`config.mk`:
```
export PLATFORM = ihp-sg13g2
export DESIGN_NAME = iq_split_flat
export DESIGN_NICKNAME = d
export VERILOG_FILES = /design/src/rtl/qpsk_pkg.sv /design/src/rtl/iq_split_if.sv /design/src/rtl/iq_sym_fifo.sv /design/src/rtl/iq_split.sv /design/src/flat_wrapper.sv
export SDC_FILE = /design/constraint.sdc
export NUM_CORES = 1
export LEC_CHECK = 0
export BUFFER_PORTS_ARGS = -buffer_cell sg13g2_buf_2
export CORE_UTILIZATION = 35
export DETAILED_ROUTE_END_ITERATION = 6
export PLACE_DENSITY_LB_ADDON = 0.08
export SLEW_MARGIN = 30
export SYNTH_ARGS = -nofsm -noshare
export SYNTH_HDL_FRONTEND = slang
export SYNTH_SLANG_ARGS = --single-unit
```
`constraint.sdc`:
```
create_clock -name clk -period 1.9 [get_ports clk]
set_clock_uncertainty 0.15 [all_clocks]
set_input_delay 0.095 -clock clk [delete_from_list [all_inputs] [get_ports clk]]
set_output_delay 0.095 -clock clk [all_outputs]
set_load 0.005 [all_outputs]
```
`src/rtl/qpsk_pkg.sv`:
```
// -----------------------------------------------------------------------------
// qpsk_pkg
// Shared types and constants for the QPSK transmit path (iq_split and friends).
//   dibit_t     : 2-bit symbol, I in the MSB, Q in the LSB.
//   sch_state_e : symbol scheduler states {IDLE, RUN}.
//   asm_state_e : serial-to-dibit assembler states {WAIT_I, WAIT_Q}.
//   gray2phase / phase2gray : Gray <-> quadrant-phase lookups used by the
//   optional differential encoder (IQ_DIFF_ENC_EN).
// -----------------------------------------------------------------------------
package qpsk_pkg;

  typedef logic [1:0] dibit_t;

  typedef enum logic {IDLE, RUN} sch_state_e;

  typedef enum logic {WAIT_I, WAIT_Q} asm_state_e;

  // Packed 4-entry tables, entry k lives in bits [2k+1:2k].
  // Gray -> phase: 00->0, 01->1, 10->3, 11->2
  localparam logic [7:0] GRAY2PHASE_LUT = {2'd2, 2'd3, 2'd1, 2'd0};
  // Phase -> Gray: 0->00, 1->01, 2->11, 3->10
  localparam logic [7:0] PHASE2GRAY_LUT = {2'b10, 2'b11, 2'b01, 2'b00};

  function automatic logic [1:0] gray2phase(input dibit_t g);
    return GRAY2PHASE_LUT[{g, 1'b0} +: 2];
  endfunction

  function automatic dibit_t phase2gray(input logic [1:0] p);
    return PHASE2GRAY_LUT[{p, 1'b0} +: 2];
  endfunction

endpackage

```
`src/rtl/iq_split_if.sv`:
```
// -----------------------------------------------------------------------------
// iq_split_if
// Bundles the serial input handshake and the symbol-rate outputs of iq_split.
//   ser_i, ser_valid_i : serial bit + valid (source -> splitter)
//   ser_ready_o        : splitter accepts the bit this cycle
//   sync_I, sync_Q     : current symbol, held for a full symbol period
//   sync_flag_o        : one-cycle strobe on the first cycle of a new symbol
//   underflow_o        : one-cycle strobe when a symbol tick finds no data
// master = bit source / symbol consumer side, slave = iq_split.
// -----------------------------------------------------------------------------
interface iq_split_if;
  logic ser_i;
  logic ser_valid_i;
  logic ser_ready_o;
  logic sync_I;
  logic sync_Q;
  logic sync_flag_o;
  logic underflow_o;

  modport master (
    output ser_i, ser_valid_i,
    input  ser_ready_o, sync_I, sync_Q, sync_flag_o, underflow_o
  );

  modport slave (
    input  ser_i, ser_valid_i,
    output ser_ready_o, sync_I, sync_Q, sync_flag_o, underflow_o
  );
endinterface

```
`src/rtl/iq_sym_fifo.sv`:
```
// -----------------------------------------------------------------------------
// iq_sym_fifo
// Synchronous dibit FIFO with registered read data.
//   clk, rst_n      : clock, asynchronous active-low reset (empties the FIFO)
//   push, push_data : write a dibit (ignored when full)
//   pop             : read a dibit (ignored when empty); rd_data is valid the
//                     cycle after the pop
//   full, empty     : occupancy flags, derived from the registered count only
// Pointers are log2(DEPTH) bits and wrap naturally; count is one bit wider.
// -----------------------------------------------------------------------------
module iq_sym_fifo
  import qpsk_pkg::*;
#(
  parameter int DEPTH = 4
) (
  input  logic   clk,
  input  logic   rst_n,
  input  logic   push,
  input  dibit_t push_data,
  input  logic   pop,
  output dibit_t rd_data,
  output logic   full,
  output logic   empty
);

  localparam int AW = $clog2(DEPTH);
  localparam logic [AW:0] DEPTH_CNT = (AW+1)'(DEPTH);

  dibit_t        mem [DEPTH];
  dibit_t        rd_data_q;
  logic [AW-1:0] wr_ptr_q, wr_ptr_d;
  logic [AW-1:0] rd_ptr_q, rd_ptr_d;
  logic [AW:0]   count_q, count_d;
  logic          do_push, do_pop;

  assign full    = (count_q == DEPTH_CNT);
  assign empty   = (count_q == '0);
  assign do_push = push && !full;
  assign do_pop  = pop && !empty;
  assign rd_data = rd_data_q;

  always_comb begin
    wr_ptr_d = wr_ptr_q;
    rd_ptr_d = rd_ptr_q;
    count_d  = count_q;
    if (do_push) wr_ptr_d = wr_ptr_q + 1'b1;
    if (do_pop)  rd_ptr_d = rd_ptr_q + 1'b1;
    case ({do_push, do_pop})
      2'b10:   count_d = count_q + 1'b1;
      2'b01:   count_d = count_q - 1'b1;
      default: count_d = count_q;
    endcase
  end

  always_ff @(posedge clk or negedge rst_n) begin
    if (!rst_n) begin
      wr_ptr_q <= '0;
      rd_ptr_q <= '0;
      count_q  <= '0;
    end else begin
      wr_ptr_q <= wr_ptr_d;
      rd_ptr_q <= rd_ptr_d;
      count_q  <= count_d;
    end
  end

  // Storage and read register carry no reset so they map onto block RAM;
  // stale contents are harmless because the pointers/count are reset.
  always_ff @(posedge clk) begin
    if (do_push) mem[wr_ptr_q] <= push_data;
    if (do_pop)  rd_data_q     <= mem[rd_ptr_q];
  end

endmodule

```
`src/rtl/iq_split.sv`:
```
// -----------------------------------------------------------------------------
// iq_split
// Pairs a handshaked serial bit stream into (I,Q) dibits (first bit I, second
// Q), buffers them, and emits one symbol every SYM_CYCLES clocks with a
// one-cycle sync_flag_o strobe; underflow_o pulses when a tick finds no data.
//   clk   : system clock
//   rst_n : asynchronous active-low reset
//   bus   : iq_split_if.slave (serial handshake in, symbol outputs out)
// Parameters: SYM_CYCLES (>=2) cycles per symbol, FIFO_DEPTH (power of 2, >=2).
// Optional: define IQ_DIFF_ENC_EN to differentially encode each symbol
// (Gray -> phase increment, mod-4 accumulate, phase -> Gray).
// -----------------------------------------------------------------------------
module iq_split
  import qpsk_pkg::*;
#(
  parameter int SYM_CYCLES = 11,
  parameter int FIFO_DEPTH = 4
) (
  input logic     clk,
  input logic     rst_n,
  iq_split_if.slave bus
);

  localparam int TW = $clog2(SYM_CYCLES);
  localparam logic [TW-1:0] TICK_VAL = TW'(SYM_CYCLES - 1);

  // ---------------- assembler ----------------
  asm_state_e asm_q, asm_d;
  logic       i_q, i_d;
  logic       ser_ready, accept, push;
  dibit_t     push_data;

  // ---------------- fifo ----------------
  logic       pop, fifo_full, fifo_empty;
  dibit_t     fifo_rd_data;

  // ---------------- scheduler ----------------
  sch_state_e    sch_q, sch_d;
  logic [TW-1:0] timer_q, timer_d;
  logic          pop_pend_q, pop_pend_d;     // FIFO read data lands next cycle
  logic          uflow_pend_q, uflow_pend_d; // keeps underflow aligned with flag slot
  dibit_t        sym_q, sym_d, sym_next;
  logic          flag_q, flag_d;
  logic          uflow_q, uflow_d;

  // Ready only looks at the registered full flag: a same-cycle pop never
  // frees room for the Q bit.
  assign ser_ready = (asm_q == WAIT_I) || !fifo_full;
  assign accept    = bus.ser_valid_i && ser_ready;
  assign push      = accept && (asm_q == WAIT_Q);
  assign push_data = {i_q, bus.ser_i};

  always_comb begin
    asm_d = asm_q;
    i_d   = i_q;
    if (accept) begin
      if (asm_q == WAIT_I) begin
        i_d   = bus.ser_i;
        asm_d = WAIT_Q;
      end else begin
        asm_d = WAIT_I;
      end
    end
  end

  iq_sym_fifo #(.DEPTH(FIFO_DEPTH)) u_fifo (
    .clk       (clk),
    .rst_n     (rst_n),
    .push      (push),
    .push_data (push_data),
    .pop       (pop),
    .rd_data   (fifo_rd_data),
    .full      (fifo_full),
    .empty     (fifo_empty)
  );

  always_comb begin
    sch_d        = sch_q;
    timer_d      = timer_q;
    pop          = 1'b0;
    pop_pend_d   = 1'b0;
    uflow_pend_d = 1'b0;
    case (sch_q)
      IDLE: begin
        timer_d = '0;
        if (!fifo_empty) begin
          pop        = 1'b1;
          pop_pend_d = 1'b1;
          sch_d      = RUN;
        end
      end
      RUN: begin
        if (timer_q == TICK_VAL) begin
          timer_d = '0;
          if (!fifo_empty) begin
            pop        = 1'b1;
            pop_pend_d = 1'b1;
          end else begin
            uflow_pend_d = 1'b1;
            sch_d        = IDLE;
          end
        end else begin
          timer_d = timer_q + 1'b1;
        end
      end
      default: sch_d = IDLE;
    endcase
  end

`ifdef IQ_DIFF_ENC_EN
  logic [1:0] phase_q, phase_d, phase_sum;

  assign phase_sum = phase_q + gray2phase(fifo_rd_data);
  assign sym_next  = phase2gray(phase_sum);

  always_comb begin
    phase_d = phase_q;
    if (pop_pend_q) phase_d = phase_sum;
  end

  always_ff @(posedge clk or negedge rst_n) begin
    if (!rst_n) phase_q <= '0;
    else        phase_q <= phase_d;
  end
`else
  assign sym_next = fifo_rd_data;
`endif

  always_comb begin
    sym_d   = sym_q;
    flag_d  = pop_pend_q;
    uflow_d = uflow_pend_q;
    if (pop_pend_q) sym_d = sym_next;
  end

  always_ff @(posedge clk or negedge rst_n) begin
    if (!rst_n) begin
      asm_q        <= WAIT_I;
      i_q          <= 1'b0;
      sch_q        <= IDLE;
      timer_q      <= '0;
      pop_pend_q   <= 1'b0;
      uflow_pend_q <= 1'b0;
      sym_q        <= '0;
      flag_q       <= 1'b0;
      uflow_q      <= 1'b0;
    end else begin
      asm_q        <= asm_d;
      i_q          <= i_d;
      sch_q        <= sch_d;
      timer_q      <= timer_d;
      pop_pend_q   <= pop_pend_d;
      uflow_pend_q <= uflow_pend_d;
      sym_q        <= sym_d;
      flag_q       <= flag_d;
      uflow_q      <= uflow_d;
    end
  end

  assign bus.ser_ready_o = ser_ready;
  assign bus.sync_I      = sym_q[1];
  assign bus.sync_Q      = sym_q[0];
  assign bus.sync_flag_o = flag_q;
  assign bus.underflow_o = uflow_q;

endmodule
```
`src/flat_wrapper.sv`:
```
// flat-port wrapper written by rule: the top's interface ports become plain ports
module iq_split_flat import qpsk_pkg::*;
#(
  parameter int SYM_CYCLES = 11,
  parameter int FIFO_DEPTH = 4
)
  (clk, rst_n, bus_ser_i, bus_ser_valid_i, bus_ser_ready_o, bus_sync_I, bus_sync_Q, bus_sync_flag_o, bus_underflow_o);
  iq_split_if bus_i ();
  input logic clk;
  input logic rst_n;
  input wire logic [$bits(bus_i.ser_i)-1:0] bus_ser_i;
  input wire logic [$bits(bus_i.ser_valid_i)-1:0] bus_ser_valid_i;
  output wire logic [$bits(bus_i.ser_ready_o)-1:0] bus_ser_ready_o;
  output wire logic [$bits(bus_i.sync_I)-1:0] bus_sync_I;
  output wire logic [$bits(bus_i.sync_Q)-1:0] bus_sync_Q;
  output wire logic [$bits(bus_i.sync_flag_o)-1:0] bus_sync_flag_o;
  output wire logic [$bits(bus_i.underflow_o)-1:0] bus_underflow_o;
  assign bus_i.ser_i = bus_ser_i;
  assign bus_i.ser_valid_i = bus_ser_valid_i;
  assign bus_ser_ready_o = bus_i.ser_ready_o;
  assign bus_sync_I = bus_i.sync_I;
  assign bus_sync_Q = bus_i.sync_Q;
  assign bus_sync_flag_o = bus_i.sync_flag_o;
  assign bus_underflow_o = bus_i.underflow_o;
  iq_split #(.SYM_CYCLES(SYM_CYCLES), .FIFO_DEPTH(FIFO_DEPTH)) u_core (.clk(clk), .rst_n(rst_n), .bus(bus_i));
endmodule
```
`ihp-sg13g2_excerpts/config.mk`:
```
# Excerpt of ihp-sg13g2/config.mk
# A value set with ?= is a default, which the design's own settings replace.
export DONT_USE_CELLS += \
sg13g2_lgcp_1 \
sg13g2_sighold \
sg13g2_slgcp_1 \
sg13g2_dfrbp_2
export CORE_MARGIN ?= 17.5
export PLACE_DENSITY ?= 0.65
export MIN_ROUTING_LAYER    ?= Metal2
export MAX_ROUTING_LAYER    ?= Metal5
```
`ihp-sg13g2_excerpts/tech.lef`:
```
# Excerpt of ihp-sg13g2/lef/sg13g2_tech.lef
LAYER Metal2
  TYPE ROUTING ;
  DIRECTION VERTICAL ;
  PITCH 0.48 ;
  WIDTH 0.20 ;
END Metal2
LAYER Metal3
  TYPE ROUTING ;
  DIRECTION HORIZONTAL ;
  PITCH 0.42 ;
  WIDTH 0.20 ;
END Metal3
LAYER Metal4
  TYPE ROUTING ;
  DIRECTION VERTICAL ;
  PITCH 0.48 ;
  WIDTH 0.20 ;
END Metal4
LAYER Metal5
  TYPE ROUTING ;
  DIRECTION HORIZONTAL ;
  PITCH 0.42 ;
  WIDTH 0.20 ;
END Metal5
# Excerpt of ihp-sg13g2/lef/sg13g2_stdcell.lef
SITE CoreSite
  CLASS CORE ;
  SIZE 0.48 BY 3.78 ;
END CoreSite
```
`ihp-sg13g2_excerpts/setRC.tcl`:
```
# Excerpt of ihp-sg13g2/setRC.tcl
# Resistance in kohm and capacitance in pF, per um of wire. Final timing uses extracted values instead.
set_layer_rc -layer Metal2 -resistance 2.53519E-03 -capacitance 1.69121E-04
set_layer_rc -layer Metal3 -resistance 1.54329E-03 -capacitance 1.82832E-04
set_layer_rc -layer Metal4 -resistance 6.31424E-04 -capacitance 1.66454E-04
set_layer_rc -layer Metal5 -resistance 6.84051E-04 -capacitance 8.57431E-05
set_wire_rc -signal -resistance 2.07259E-03 -capacitance 1.73072E-04
set_wire_rc -clock -resistance 2.48603E-03 -capacitance 1.44812E-04
```
`ihp-sg13g2_excerpts/cells.lib`:
```
/* Parts of the Liberty data used for synthesis and timing (excerpt, values as in the source).
   Cells: for some kinds of gate, the type with the most instances after synthesis of the first run.
   Some cells of the worst setup path after synthesis of the first run are included. Some of that
   path's arcs have their delay table, in full. Further tables are examples, with their first few
   index points only. Other cells, attributes and tables are omitted. */
/* ihp-sg13g2/lib/sg13g2_stdcell_typ_1p20V_25C.lib */
library (sg13g2_stdcell_typ_1p20V_25C) {
  delay_model : table_lookup;
  capacitive_load_unit (1,pf);
  leakage_power_unit : "1pW";
  time_unit : "1ns";
  voltage_unit : "1V";
  nom_temperature : 25;
  nom_voltage : 1.2;
  operating_conditions (sg13g2_stdcell_typ_1p20V_25C) {
    process : 1;
    temperature : 25;
    voltage : 1.2;
  }
  power_lut_template (POWER_7x7ds1) {
    variable_1 : input_transition_time;
    variable_2 : total_output_net_capacitance;
  }
  lu_table_template (TIMING_DELAY_7x7ds1) {
    variable_1 : input_net_transition;
    variable_2 : total_output_net_capacitance;
  }
  power_lut_template (passive_POWER_7x1ds1) {
    variable_1 : input_transition_time;
  }
  cell (sg13g2_buf_4) {
    area : 14.5152;
    pin (X) {
      direction : "output";
      function : "A";
      max_capacitance : 1.2;
      timing () {
        related_pin : "A";
        timing_sense : positive_unate;
        timing_type : combinational;
        cell_rise (TIMING_DELAY_7x7ds1) {
          index_1 ("0.0186, 0.0966, 0.174, 0.3294, 0.6408, 1.263, 2.5074");
          index_2 ("0.001, 0.0936, 0.156, 0.2592, 0.432, 0.72, 1.2");
          values ( \
            "0.0708627, 0.146472, 0.190494, 0.262318, 0.382614, 0.582578, 0.915767", \
            "0.112562, 0.189354, 0.233147, 0.305124, 0.425221, 0.625319, 0.958699", \
            "0.142069, 0.221334, 0.264958, 0.336668, 0.456993, 0.657009, 0.989728", \
            "0.186016, 0.270647, 0.313167, 0.384914, 0.504516, 0.704125, 1.03711", \
            "0.250398, 0.343617, 0.387176, 0.458528, 0.576566, 0.774763, 1.10751", \
            "0.343592, 0.452729, 0.497676, 0.567669, 0.685707, 0.882699, 1.21466", \
            "0.476174, 0.609273, 0.659483, 0.731131, 0.84833, 1.04444, 1.3752" \
          );
        }
      }
    }
    pin (A) {
      direction : "input";
      capacitance : 0.00370215;
    }
  }
  cell (sg13g2_dfrbpq_1) {
    area : 48.9888;
    cell_leakage_power : 510.516;
    pin (Q) {
      direction : "output";
      function : "IQ";
      max_capacitance : 0.3;
    }
    pin (CLK) {
      direction : "input";
      capacitance : 0.00276968;
      internal_power () {
        rise_power (passive_POWER_7x1ds1) {
          index_1 ("0.0186, 0.0966");
          values ( \
            "0.0110468, 0.0106605" \
          );
        }
      }
    }
    pin (D) {
      direction : "input";
      capacitance : 0.00141962;
    }
    pin (RESET_B) {
      direction : "input";
      capacitance : 0.00508666;
    }
    ff (IQ,IQN) {
      clear : "RESET_B'";
      clocked_on : "CLK";
      next_state : "D";
    }
  }
  cell (sg13g2_mux2_1) {
    area : 18.144;
    cell_leakage_power : 246.339;
    pin (X) {
      direction : "output";
      function : "(!S*A0)+(S*A1)";
      max_capacitance : 0.3;
      internal_power () {
        related_pin : "S";
        rise_power (POWER_7x7ds1) {
          index_1 ("0.0186, 0.0966");
          index_2 ("0.001, 0.0234");
          values ( \
            "0.00907677, 0.00945737", \
            "0.00898543, 0.00934673" \
          );
        }
      }
    }
    pin (A0) {
      direction : "input";
      capacitance : 0.00278055;
    }
    pin (A1) {
      direction : "input";
      capacitance : 0.00288461;
    }
    pin (S) {
      direction : "input";
      capacitance : 0.00505031;
    }
  }
  cell (sg13g2_nand4_1) {
    area : 10.8864;
    pin (Y) {
      direction : "output";
      function : "!(A*B*C*D)";
      max_capacitance : 0.3;
      timing () {
        related_pin : "B";
        timing_sense : negative_unate;
        timing_type : combinational;
        cell_fall (TIMING_DELAY_7x7ds1) {
          index_1 ("0.0186, 0.0966, 0.174, 0.3294, 0.6408, 1.263, 2.5074");
          index_2 ("0.001, 0.0234, 0.039, 0.0648, 0.108, 0.18, 0.3");
          values ( \
            "0.0712232, 0.249198, 0.371532, 0.573904, 0.912287, 1.4768, 2.41725", \
            "0.0971045, 0.281225, 0.404159, 0.607289, 0.945852, 1.51009, 2.45048", \
            "0.115536, 0.311595, 0.435433, 0.638403, 0.97753, 1.54208, 2.48256", \
            "0.142168, 0.366828, 0.495835, 0.701153, 1.0408, 1.60588, 2.54714", \
            "0.179651, 0.458491, 0.602686, 0.821321, 1.16821, 1.73442, 2.67545", \
            "0.235331, 0.597597, 0.774187, 1.02576, 1.4034, 1.98936, 2.93715", \
            "0.322433, 0.80121, 1.02814, 1.34115, 1.78887, 2.44142, 3.4374" \
          );
        }
      }
    }
    pin (A) {
      direction : "input";
      capacitance : 0.00287103;
    }
    pin (B) {
      direction : "input";
      capacitance : 0.00301034;
    }
    pin (C) {
      direction : "input";
      capacitance : 0.00302907;
    }
    pin (D) {
      direction : "input";
      capacitance : 0.00299934;
    }
  }
  cell (sg13g2_nor2_1) {
    area : 7.2576;
    cell_leakage_power : 82.9235;
    pin (Y) {
      direction : "output";
      function : "!(A+B)";
      max_capacitance : 0.3;
    }
    pin (A) {
      direction : "input";
      capacitance : 0.00304068;
    }
    pin (B) {
      direction : "input";
      capacitance : 0.00291906;
    }
  }
  cell (sg13g2_o21ai_1) {
    area : 9.072;
    cell_leakage_power : 126.64;
    pin (Y) {
      direction : "output";
      function : "!((A1+A2)*B1)";
      max_capacitance : 0.3;
    }
    pin (A1) {
      direction : "input";
      capacitance : 0.00337155;
    }
    pin (A2) {
      direction : "input";
      capacitance : 0.0033406;
    }
    pin (B1) {
      direction : "input";
      capacitance : 0.00320963;
    }
  }
}
```
## After elaboration in Yosys (flattened, before gate mapping)

Memories as Yosys holds them, arrays and structs flattened. A register that Yosys moved wholly into a read port is not among the register bits.
Index checks and enable logic that the tools add are counted.

- Bits of input ports: 4
- RAM bits: 8
- Memories: 1
- Bits in registers: 20
- Output and inout port bits: 5
- Logic and storage cells: 48

- Bitwise logic cells: 2
- Reductions and logical operators: 10
- Eq/ne operators: 4
- Multiplexer cells: 14
- Add/sub/neg operators: 5

Memories:

| memory | depth | width | rd ports | clocked after Yosys merged registers in | wr ports | line | text |
|---|---|---|---|---|---|---|---|
| u_core.u_fifo.mem | 4 | 2 | 1 | 1 | 1 | iq_sym_fifo.sv:29 | `dibit_t mem [DEPTH];` |

Operators with widths:

| operator | count |
|---|---|
| $mux 1 | 9 |
| $pmux 4 s2 | 1 |
| $pmux 3 s2 | 1 |
| $add 2x1->2 const B | 2 |
| $add 4x1->4 const B | 1 |
| $eq 4x4->1 const B | 1 |
| $logic_and 1x1->1 | 4 |
| $mux 4 | 1 |
| $pmux 1 s2 | 2 |
| $add 3x1->3 const B | 1 |
| $eq 3x3->1 const B | 1 |
| $logic_not 3->1 | 1 |
| $sub 3x1->3 const B | 1 |
| $eq 2x1->1 const B | 1 |
| $eq 2x2->1 const B | 1 |
| $logic_not 1->1 | 2 |
| $not 1->1 | 2 |
| $reduce_and 2->1 | 1 |
| $reduce_bool 2->1 | 1 |
| $logic_or 1x1->1 | 1 |

## Depth between registers and ports, before layout

Gate-level depths: netlist of the first run.

- Depth in word-level cells: 8
- Mapped depth: 6
- Depth with buffers taken out: 5

## Modules after synthesis

A second synthesis of the first run with hierarchy kept.

- Cell total of the unflattened synthesis: 109
- Area, all modules: 2407.7 µm²

Modules (own cells, without submodules):

| module | cells each | sequential area each (µm²) | instances | area each (µm²) |
|---|---|---|---|---|
| iq_sym_fifo | 63 | 832.8 | 1 | 1444.3 |
| iq_split | 46 | 636.9 | 1 | 963.4 |

## Least setup slack after synthesis of the first run

OpenSTA, ideal clock, no wires.

- Kind: register to register
- From: register u_core.timer_q[0]
- To: register u_core.u_fifo.count_q[0]
- Library setup time: 0.127 ns
- Cell stages (with the launch flop): 7
- Buffers on the path: 1
- Arrival time: 0.840 ns
- Setup slack: 0.783 ns
- Cell sequence: dfrbpq_1 > nand2b_2 > o21ai_1 > buf_4 > a21o_1 > nand4_1 > o21ai_1

- Cells in the longest elaborated chain, start to end: 6
- Elaborated cells between the ends (all ways): 8

Ends and longest elaborated chain:

| element | line | text |
|---|---|---|
| start, declared | iq_split.sv:39 | `logic [TW-1:0] timer_q, timer_d;` |
| start signal, assigned | iq_split.sv:151 | `timer_q <= timer_d;` |
| $eq 4x4->1 * | iq_split.sv:93 | `if (timer_q == TICK_VAL) begin` |
| $mux 1 * | iq_split.sv:93 |  |
| $pmux 1 s2 * | iq_split.sv:83 | `case (sch_q)` |
| $logic_and 1x1->1 * | iq_sym_fifo.sv:39 | `assign do_pop = pop && !empty;` |
| $eq 2x1->1 or $eq 2x2->1 (tied branches) | iq_sym_fifo.sv:48 | `case ({do_push, do_pop})` |
| $pmux 3 s2 or $reduce_bool 2->1 (tied branches) | -- |  |
| end signal, assigned | iq_sym_fifo.sv:63 | `count_q <= count_d;` |
| end, declared | iq_sym_fifo.sv:33 | `logic [AW:0] count_q, count_d;` |

Mark *: on every way between the ends. The rest lies on a longest branch, timed or not.
A chain may end at the register's enable or synchronous reset.

## Worst setup path after layout of the first run

- From: register u_core.timer_q[0]
- To: register u_core.u_fifo.count_q[1]

The elaborated chain is that of the path after synthesis.

## Use of the excerpt's cells after synthesis of the first run

Instances and area:

| cell type | count | area (µm²) |
|---|---|---|
| dfrbpq_1 | 30 | 1469.7 |
| mux2_1 | 14 | 254.0 |
| nor2_1 | 9 | 65.3 |
| o21ai_1 | 5 | 45.4 |
| nand4_1 | 2 | 21.8 |
| buf_4 | 1 | 14.5 |
| types not in the excerpt (23) | 45 | 513.4 |
| all cells | 106 | 2384.1 |

## Worst setup path after synthesis of the first run, arc by arc

OpenSTA, ideal clock, no wires.

- Kind: register to register
- Launch clock arrival: 0.0000 ns

Arcs:

| cell type | arc | edge in and out | input transition (ns) | output load (pF) | cell delay (ns) |
|---|---|---|---|---|---|
| dfrbpq_1 | CLK to Q | rise to fall | 0.0000 | 0.0160 | 0.1820 |
| nand2b_2 | A_N to Y | fall to fall | 0.0574 | 0.0094 | 0.1224 |
| o21ai_1 | A1 to Y | fall to rise | 0.0478 | 0.0096 | 0.1383 |
| buf_4 | A to X | rise to rise | 0.1330 | 0.0317 | 0.1523 |
| a21o_1 | A2 to X | rise to rise | 0.0525 | 0.0031 | 0.1058 |
| nand4_1 | B to Y | rise to fall | 0.0313 | 0.0031 | 0.0924 |
| o21ai_1 | B1 to Y | fall to rise | 0.0805 | 0.0014 | 0.0468 |

- Arrival time: 0.8399 ns
- Data required time: 1.6230 ns
- Setup slack: 0.7831 ns

==> results of run 1 <==
-- metrics by stage --
step / setup WS, ns / instance area (µm²) / util
floorplan: 0.7831 / 2449 / -
global placement: 0.5916 / 2537 / 0.3893
detailed placement: 0.5267 / 2537 / 0.3893
CTS: 0.5179 / 2727 / 0.4185
global route: 0.4006 / 2727 / 0.4185
finish: 0.5273 / 2727 / 0.4185
-- registers in the layout, indices dropped and copies added, names as in the netlist --
register                flops
u_core.asm_q                1
u_core.u_fifo.rd_ptr_q      2
u_core.u_fifo.wr_ptr_q      2
u_core.u_fifo.mem           8
u_core.bus.underflow_o      1
u_core.flag_d               1
u_core.u_fifo.rd_data       2
u_core.sch_q                1
u_core.sym_q                2
u_core.i_q                  1
u_core.u_fifo.count_q       3
u_core.uflow_d              1
u_core.bus.sync_flag_o      1
u_core.timer_q              4
-- metal layers --
layer,share of wire,up-vias
Metal2,0.51,341
Metal4,0.0047,0
Metal3,0.49,6
Metal5,0,-
Metal1,-,448
-- timing repair --
item | CTS | global route
endpoints found under the hold margin | 12 | 0
hold buffers | 3 | 0
endpoints found under the setup margin | 0 | 0
-- final timing paths --
kind / from / end / slack, ns / cells past startpoint
worst min register to register: u_core.uflow_d$_DFF_PN0_ / u_core.bus.underflow_o$_DFF_PN0_ / 0.04 / 0
worst min-delay path: u_core.uflow_d$_DFF_PN0_ / u_core.bus.underflow_o$_DFF_PN0_ / 0.04 / 0
max in group asynchronous: rst_n / u_core.bus.sync_flag_o$_DFF_PN0_ / 0.86 / 4
worst max-delay path: u_core.timer_q[0]$_DFF_PN0_ / u_core.u_fifo.count_q[1]$_DFFE_PN0P_ / 0.53 / 6
min in group asynchronous: rst_n / u_core.i_q$_DFFE_PN0P_ / 0.34 / 2
worst max register to register: u_core.timer_q[0]$_DFF_PN0_ / u_core.u_fifo.count_q[1]$_DFFE_PN0P_ / 0.53 / 6
-- cells by family after synthesis --
kind of cell | Yosys count
simple gates | 34
flops | 30
mux | 16
compound gates | 12
xor+xnor | 7
other cells | 1
buf+inv | 6
-- Yosys cell counts, drive strengths merged --
| cell type | number | area (µm²) |
|---|---|---|
| a21o | 1 | 12.70 |
| a21oi | 4 | 41.73 |
| a221oi | 1 | 14.52 |
| a22oi | 1 | 10.85 |
| and2 | 2 | 18.14 |
| and4 | 1 | 14.52 |
| buf | 2 | 21.77 |
| dfrbpq | 30 | 1470 |
| inv | 4 | 21.77 |
| mux2 | 14 | 254.0 |
| mux4 | 2 | 76.20 |
| nand2 | 6 | 47.17 |
| nand2b | 5 | 50.80 |
| nand3 | 2 | 18.14 |
| nand3b | 1 | 12.70 |
| nand4 | 2 | 21.77 |
| nor2 | 9 | 65.32 |
| nor2b | 2 | 21.77 |
| nor3 | 3 | 27.22 |
| o21ai | 5 | 45.36 |
| or2 | 1 | 9.072 |
| tiehi | 1 | 7.258 |
| xnor2 | 4 | 58.06 |
| xor2 | 3 | 43.55 |
-- power by group through the flow --
stage                     registers [µW]  logic (µW)  clock network [µW]
after floorplan                     1330         357                   0
after global placement              1370         417                   0
after detailed placement            1370         423                   0
after CTS                           1360         430                 335
after global routing                1390         477                 361
final                               1360         426                 320
-- critical path: stages, from the launching register on --
cell,delay [ns]
dfrbpq_1,0.21
nand2b_2,0.13
o21ai_1,0.21
buf_1,0.21
nor2_1,0.11
a221oi_1,0.18
a21oi_1,0.06
-- area by class of cell --
type / instances / area, µm² / share of cell area
sequential: 30 / 1470 / 0.5389
multi-input combinational: 69 / 863.7 / 0.3167
timing repair buffer: 16 / 157.9 / 0.05788
clock buffer: 9 / 130.6 / 0.04790
tie: 10 / 72.58 / 0.02661
inverter: 4 / 21.77 / 0.007984
clock inverter: 2 / 10.89 / 0.003992
==> reports/metrics.csv, run 1 <==
stage,metric,value,unit
cells_and_area,most frequent cells in the layout,"30 x dfrbpq_1, 14 x mux2_1, 10 x tiehi, 9 x nor2_1, 9 x buf_4",
cells_and_area,proportion of layout cells with a drive suffix above 1,0.1500,
grt,Metal2 Use GR,0.08371,
setup_path,CP Data Arrival Time,1.31,ns
cts,Post-CTS Setup Bufs,0,
cts,CTS H-Tree Depth,3,
yosys,synthesized area,2384,µm²
route,DRT Pass-1 Iters,4,
route,Metal2 WL,1.501,mm
yosys,XOR/XNOR share of the synthesized area,0.04262,
setup_path,Setup crit end kind,flip-flop,
sta,Slew headroom,0.9140,
sta,Max Slew Vio Count,0,
setup_path,CP max FO,8,
yosys,"Distinct cells, synth",29,
flow_run,Max-Cap Viols,0,
cells_and_area,# fillers,383,
power,Sw Share,0.2107,
cells_and_area,Antenna Cells,0,
cts,# clock sinks,30,
route,detailed-route DRC error count,0,
placed_design,placed insts,126,
die,core area,6516,µm²
die,Tap Count,0,
yosys,Synth Instances,106,
placed_design,Placer Congestion,0.4720,
grt,first-pass GRT wire length,5.032,mm
cts,clk buf depth,2,
cells_and_area,NumNets Final,144,
sta,Final min period,1.373,ns
grt,GRT Metal4 Usage,0,
power,Worst VDD drop,2.484,mV
setup_path,Crit Path Class,reg -> reg,
placed_design,IO buf count,8,
yosys,largest family of logic cells by synthesized area,multiplexers,
yosys,sequential fraction of the synthesis area,0.6164,
die,die height,117.5,µm
power,combinational share of power,0.202,
sta,hold_ws,0.04373,ns
power,switching power,444.1,µW
outcome,status,completed,
cts,latest clock arrival within the worst-skew pair,0.21,ns
worst_hold_path,Hold Path Class,reg -> reg,
sta,crit share post-route,0.7225,
grt,largest net degree at the start of global routing,9,
sta,setup violators final,0,
yosys,Compound-Gate Fraction of Synth Area,0.05250,
yosys,synthesized flop and latch total,30,
route,wire length on Metal3,1.438,mm
route,Vias,795,
cells_and_area,"non-filler cells, final",140,
power,leakage,0.2523,µW
setup_path,Startpoint Class,flip-flop,
sta,Setup Total Neg Slack,0,ns
die,row count,21,
sta,Tightest Pin Transition,0.2157,ns
yosys,Syn Area/Cell,22.49,µm²
sta,RSZ-0062 raised after global routing,false,
route,Wirelength per Cell,21.10,µm
cts,TritonCTS clock tree,done,
route,initial DRC count,29,
cts,Worst-path clk slew,0.04,ns
grt,Tot GR Track Use,0.03467,
grt,number of global-route vias before repair,885,
grt,initial antenna violation count,0,
power,clock power share,0.152,
cells_and_area,synth-to-layout area growth,14.38,%
placed_design,hpwl dp,2.161,mm
setup_path,Critical Path RT,1.84,ns
power,Overall Power,2107,µW
route,Post-Route WL,2.954,mm
cts,Root Driver,buf_4,
sta,highest clock rate,728.5,MHz
die,Die Width,117.5,µm
yosys,simple-gate area share of the yosys netlist,0.1286,
sta,final hold violations,0,
power,pwr dens,772.7,nW/µm²
route,Metal4 routed WL,14,µm
grt,grt peak-use layer,Metal2,
power,P_int,1663,µW
route,post-route antenna net violation count,0,
grt,Metal3 Resource Use GR,0.05806,
cts,CTS buffer count,9,
power,Seq pwr share,0.646,
die,Ports,9,
yosys,Syn. warnings,1,
die,initial core utilization,0.3659,
sta,pins over their fanout limit,0,
cts,post-cts sizing count,0,
cells_and_area,"commonest non-fill, non-tap cell in the layout",dfrbpq_1,
route,Avg Vias per Cell,5.679,
yosys,post-synthesis mux area share,0.1385,
die,Die ar.,13810,µm²
grt,GR Overflow Total,0,
(Power assumes the default switching activity.)
==> run 2: changes to the inputs <==
clock period = 1.2 ns   (was 1.9 ns; I/O delays follow)
==> run 2 against run 1 <==
Compared with the run above:
- routed wire length is 5.1% higher
- critical path type unchanged
- design area is 3.8% higher
- die area stayed put
- via count is 6.2% higher
==> reports/metrics.csv, run 2 (synthesis results as in run 1) <==
stage,metric,value,unit,change
outcome,status,completed,,
cells_and_area,# fillers,401,,+4.7%
placed_design,Placer Congestion,0.4736,,+0.34%
cts,Root Driver,buf_4,,
die,core area,6516,µm²,unchanged
cells_and_area,proportion of layout cells with a drive suffix above 1,0.1634,,+0.01340
sta,final hold violations,0,,unchanged
power,Seq pwr share,0.619,,-0.027
setup_path,Critical Path RT,1.15,ns,-0.69 ns
cells_and_area,most flop-heavy register,u_core.u_fifo.mem,,
cells_and_area,Antenna Cells,0,,unchanged
die,Die Width,117.5,µm,unchanged
sta,Max Slew Vio Count,0,,unchanged
route,wire length on Metal3,1.480,mm,+2.9%
sta,Tightest Pin Transition,0.1968,ns,-0.01890 ns
sta,setup violators final,0,,unchanged
grt,initial antenna violation count,0,,unchanged
power,Sw Share,0.2139,,+0.003151
route,initial DRC count,44,,+52%
power,P_int,2688,µW,+62%
cts,# clock sinks,30,,unchanged
setup_path,Crit Path Class,reg -> reg,,
sta,RSZ-0062 raised after global routing,true,,
sta,crit share post-route,0.9661,,+0.2436
setup_path,"setup slack, reg-to-reg",0.04,ns,-0.49 ns
cts,Worst-path clk slew,0.04,ns,about the same
die,Die ar.,13810,µm²,unchanged
setup_path,Setup crit end kind,flip-flop,,
grt,first-pass GRT wire length,5.090,mm,+1.2%
grt,largest net degree at the start of global routing,9,,unchanged
route,Vias,844,,+6.2%
cells_and_area,"Design Area, Final",2830,µm²,+3.8%
placed_design,hpwl dp,2.274,mm,+5.2%
placed_design,placed insts,136,,+7.9%
worst_hold_path,Hold Path Class,reg -> reg,,
placed_design,IO buf count,8,,unchanged
die,Tap Count,0,,unchanged
route,post-route antenna net violation count,0,,unchanged
die,Ports,9,,unchanged
power,leakage,0.2441,µW,-3.2%
cts,TritonCTS clock tree,done,,
cells_and_area,NumNets Final,157,,+9.0%
power,clock power share,0.150,,-0.002
cells_and_area,most frequent cells in the layout,"28 x dfrbpq_1, 17 x buf_1, 14 x mux2_1, 10 x tiehi",,
sta,Slew headroom,0.9215,,+0.007538
route,Metal2 WL,1.580,mm,+5.3%
sta,Final min period,1.159,ns,-0.2135 ns
route,Post-Route WL,3.106,mm,+5.1%
setup_path,CP max FO,7,,-1
setup_path,worst r2r src,u_core.timer_q[2]$_DFF_PN0_,,
route,detailed-route DRC error count,0,,unchanged
power,Overall Power,3420,µW,+62%
cts,latest clock arrival within the worst-skew pair,0.22,ns,about the same
cells_and_area,max FFs per register,8,,unchanged
die,row count,21,,unchanged
route,Avg Vias per Cell,5.516,,-2.9%
grt,Tot GR Track Use,0.03608,,+0.001408
grt,number of global-route vias before repair,863,,-2.5%
setup_path,Critical R2R Capture,u_core.u_fifo.rd_data[1]$_DFFE_PP_,,
cells_and_area,"non-filler cells, final",153,,+9.3%
sta,highest clock rate,862.6,MHz,+18%
sta,worst setup margin,0.04073,ns,-0.4865 ns
setup_path,CP startpoint,u_core.timer_q[2]$_DFF_PN0_,,
cells_and_area,Top Registers,"u_core.u_fifo.mem: 8 flops, u_core.timer_q: 4 flops, u_core.u_fifo.count_q: 3 flops",,
cts,CTS H-Tree Depth,3,,unchanged
route,Metal4 routed WL,45,µm,+220%
setup_path,Startpoint Class,flip-flop,,
setup_path,reg2reg path depth,5,,-1
die,initial core utilization,0.3659,,unchanged
setup_path,Worst Setup EP,u_core.u_fifo.rd_data[1]$_DFFE_PP_,,
cts,clk buf depth,2,,unchanged
power,switching power,731.6,µW,+65%
die,die height,117.5,µm,unchanged
flow_run,Max-Cap Viols,0,,unchanged
power,combinational share of power,0.231,,+0.029
power,Worst VDD drop,18.10,mV,+630%
sta,pins over their fanout limit,0,,unchanged
placed_design,DP Area,2611,µm²,+2.9%
cells_and_area,synth-to-layout area growth,18.72,%,
cells_and_area,"commonest non-fill, non-tap cell in the layout",dfrbpq_1,,
power,pwr dens,1208,nW/µm²,+56%
grt,GR Overflow Total,0,,unchanged
sta,hold_ws,0.04934,ns,+0.005609 ns
cts,CTS buffer count,9,,unchanged
route,Wirelength per Cell,20.30,µm,-3.8%
placed_design,pre-CTS WS,0.03863,ns,-0.4881 ns
setup_path,CP Data Arrival Time,1.11,ns,-0.20 ns
route,DRT Pass-1 Iters,4,,unchanged
run 2: power by group through the flow:
stage	combinational (µW)	sequential, µW	clock [µW]
5_1_grt	884	2160	581
3_5_place_dp	776	2130	0
6_report	790	2120	515
4_1_cts	785	2120	537
3_3_place_gp	772	2130	0
2_1_floorplan	565	2110	0
run 2: final cells by class:
type                    instances  area, µm²  share of cell area
clock buffers                   9      130.6             0.04615
repair buffers                 29      254.0             0.08974
tie cells                      10      72.58             0.02564
multi-input cells              69      867.3              0.3064
flip-flops and latches         30       1473              0.5205
clock inverters                 2      10.89            0.003846
inverters                       4      21.77            0.007692
run 2: layer usage:
metal / global-route usage / part of all wire
Metal2: 0.08991 / 0.51
Metal3: 0.05832 / 0.48
Metal4: 0 / 0.014
Metal5: 0 / 0
run 2: critical path, cell delays in order (launching register included):
cell and delay, ns:
dfrbpq_2 0.18, nand2b_1 0.10, o21ai_1 0.10, buf_2 0.12, nor2b_2 0.19, mux2_1 0.19
run 2: how the worst min path moves through the flow:
stage,depth (start not counted),end,startpoint,slack [ns]
after floorplan,0,u_core.asm_q$_DFFE_PN0P_,rst_n,0.007
after global placement,0,u_core.bus.underflow_o$_DFF_PN0_,u_core.uflow_d$_DFF_PN0_,0.04
after CTS,0,u_core.bus.underflow_o$_DFF_PN0_,u_core.uflow_d$_DFF_PN0_,0.05
after global routing,0,u_core.bus.underflow_o$_DFF_PN0_,u_core.uflow_d$_DFF_PN0_,0.06
final,0,u_core.bus.underflow_o$_DFF_PN0_,u_core.uflow_d$_DFF_PN0_,0.05
after detailed placement,0,u_core.bus.underflow_o$_DFF_PN0_,u_core.uflow_d$_DFF_PN0_,0.04
run 2: metrics by stage:
stage	TNS (ns)	util
CTS	0	0.4300
global route	-0.06200	0.4344
floorplan	0	-
detailed placement	0	0.4007
global placement	0	0.4007
finish	0	0.4344
run 2: timing repair:
item                                    in CTS  in global routing
resized for setup                            0                  3
setup buffers                                0                  3
hold endpoints to repair                    12                  0
endpoints found under the setup margin       0                  6
hold buffers                                 3                  0
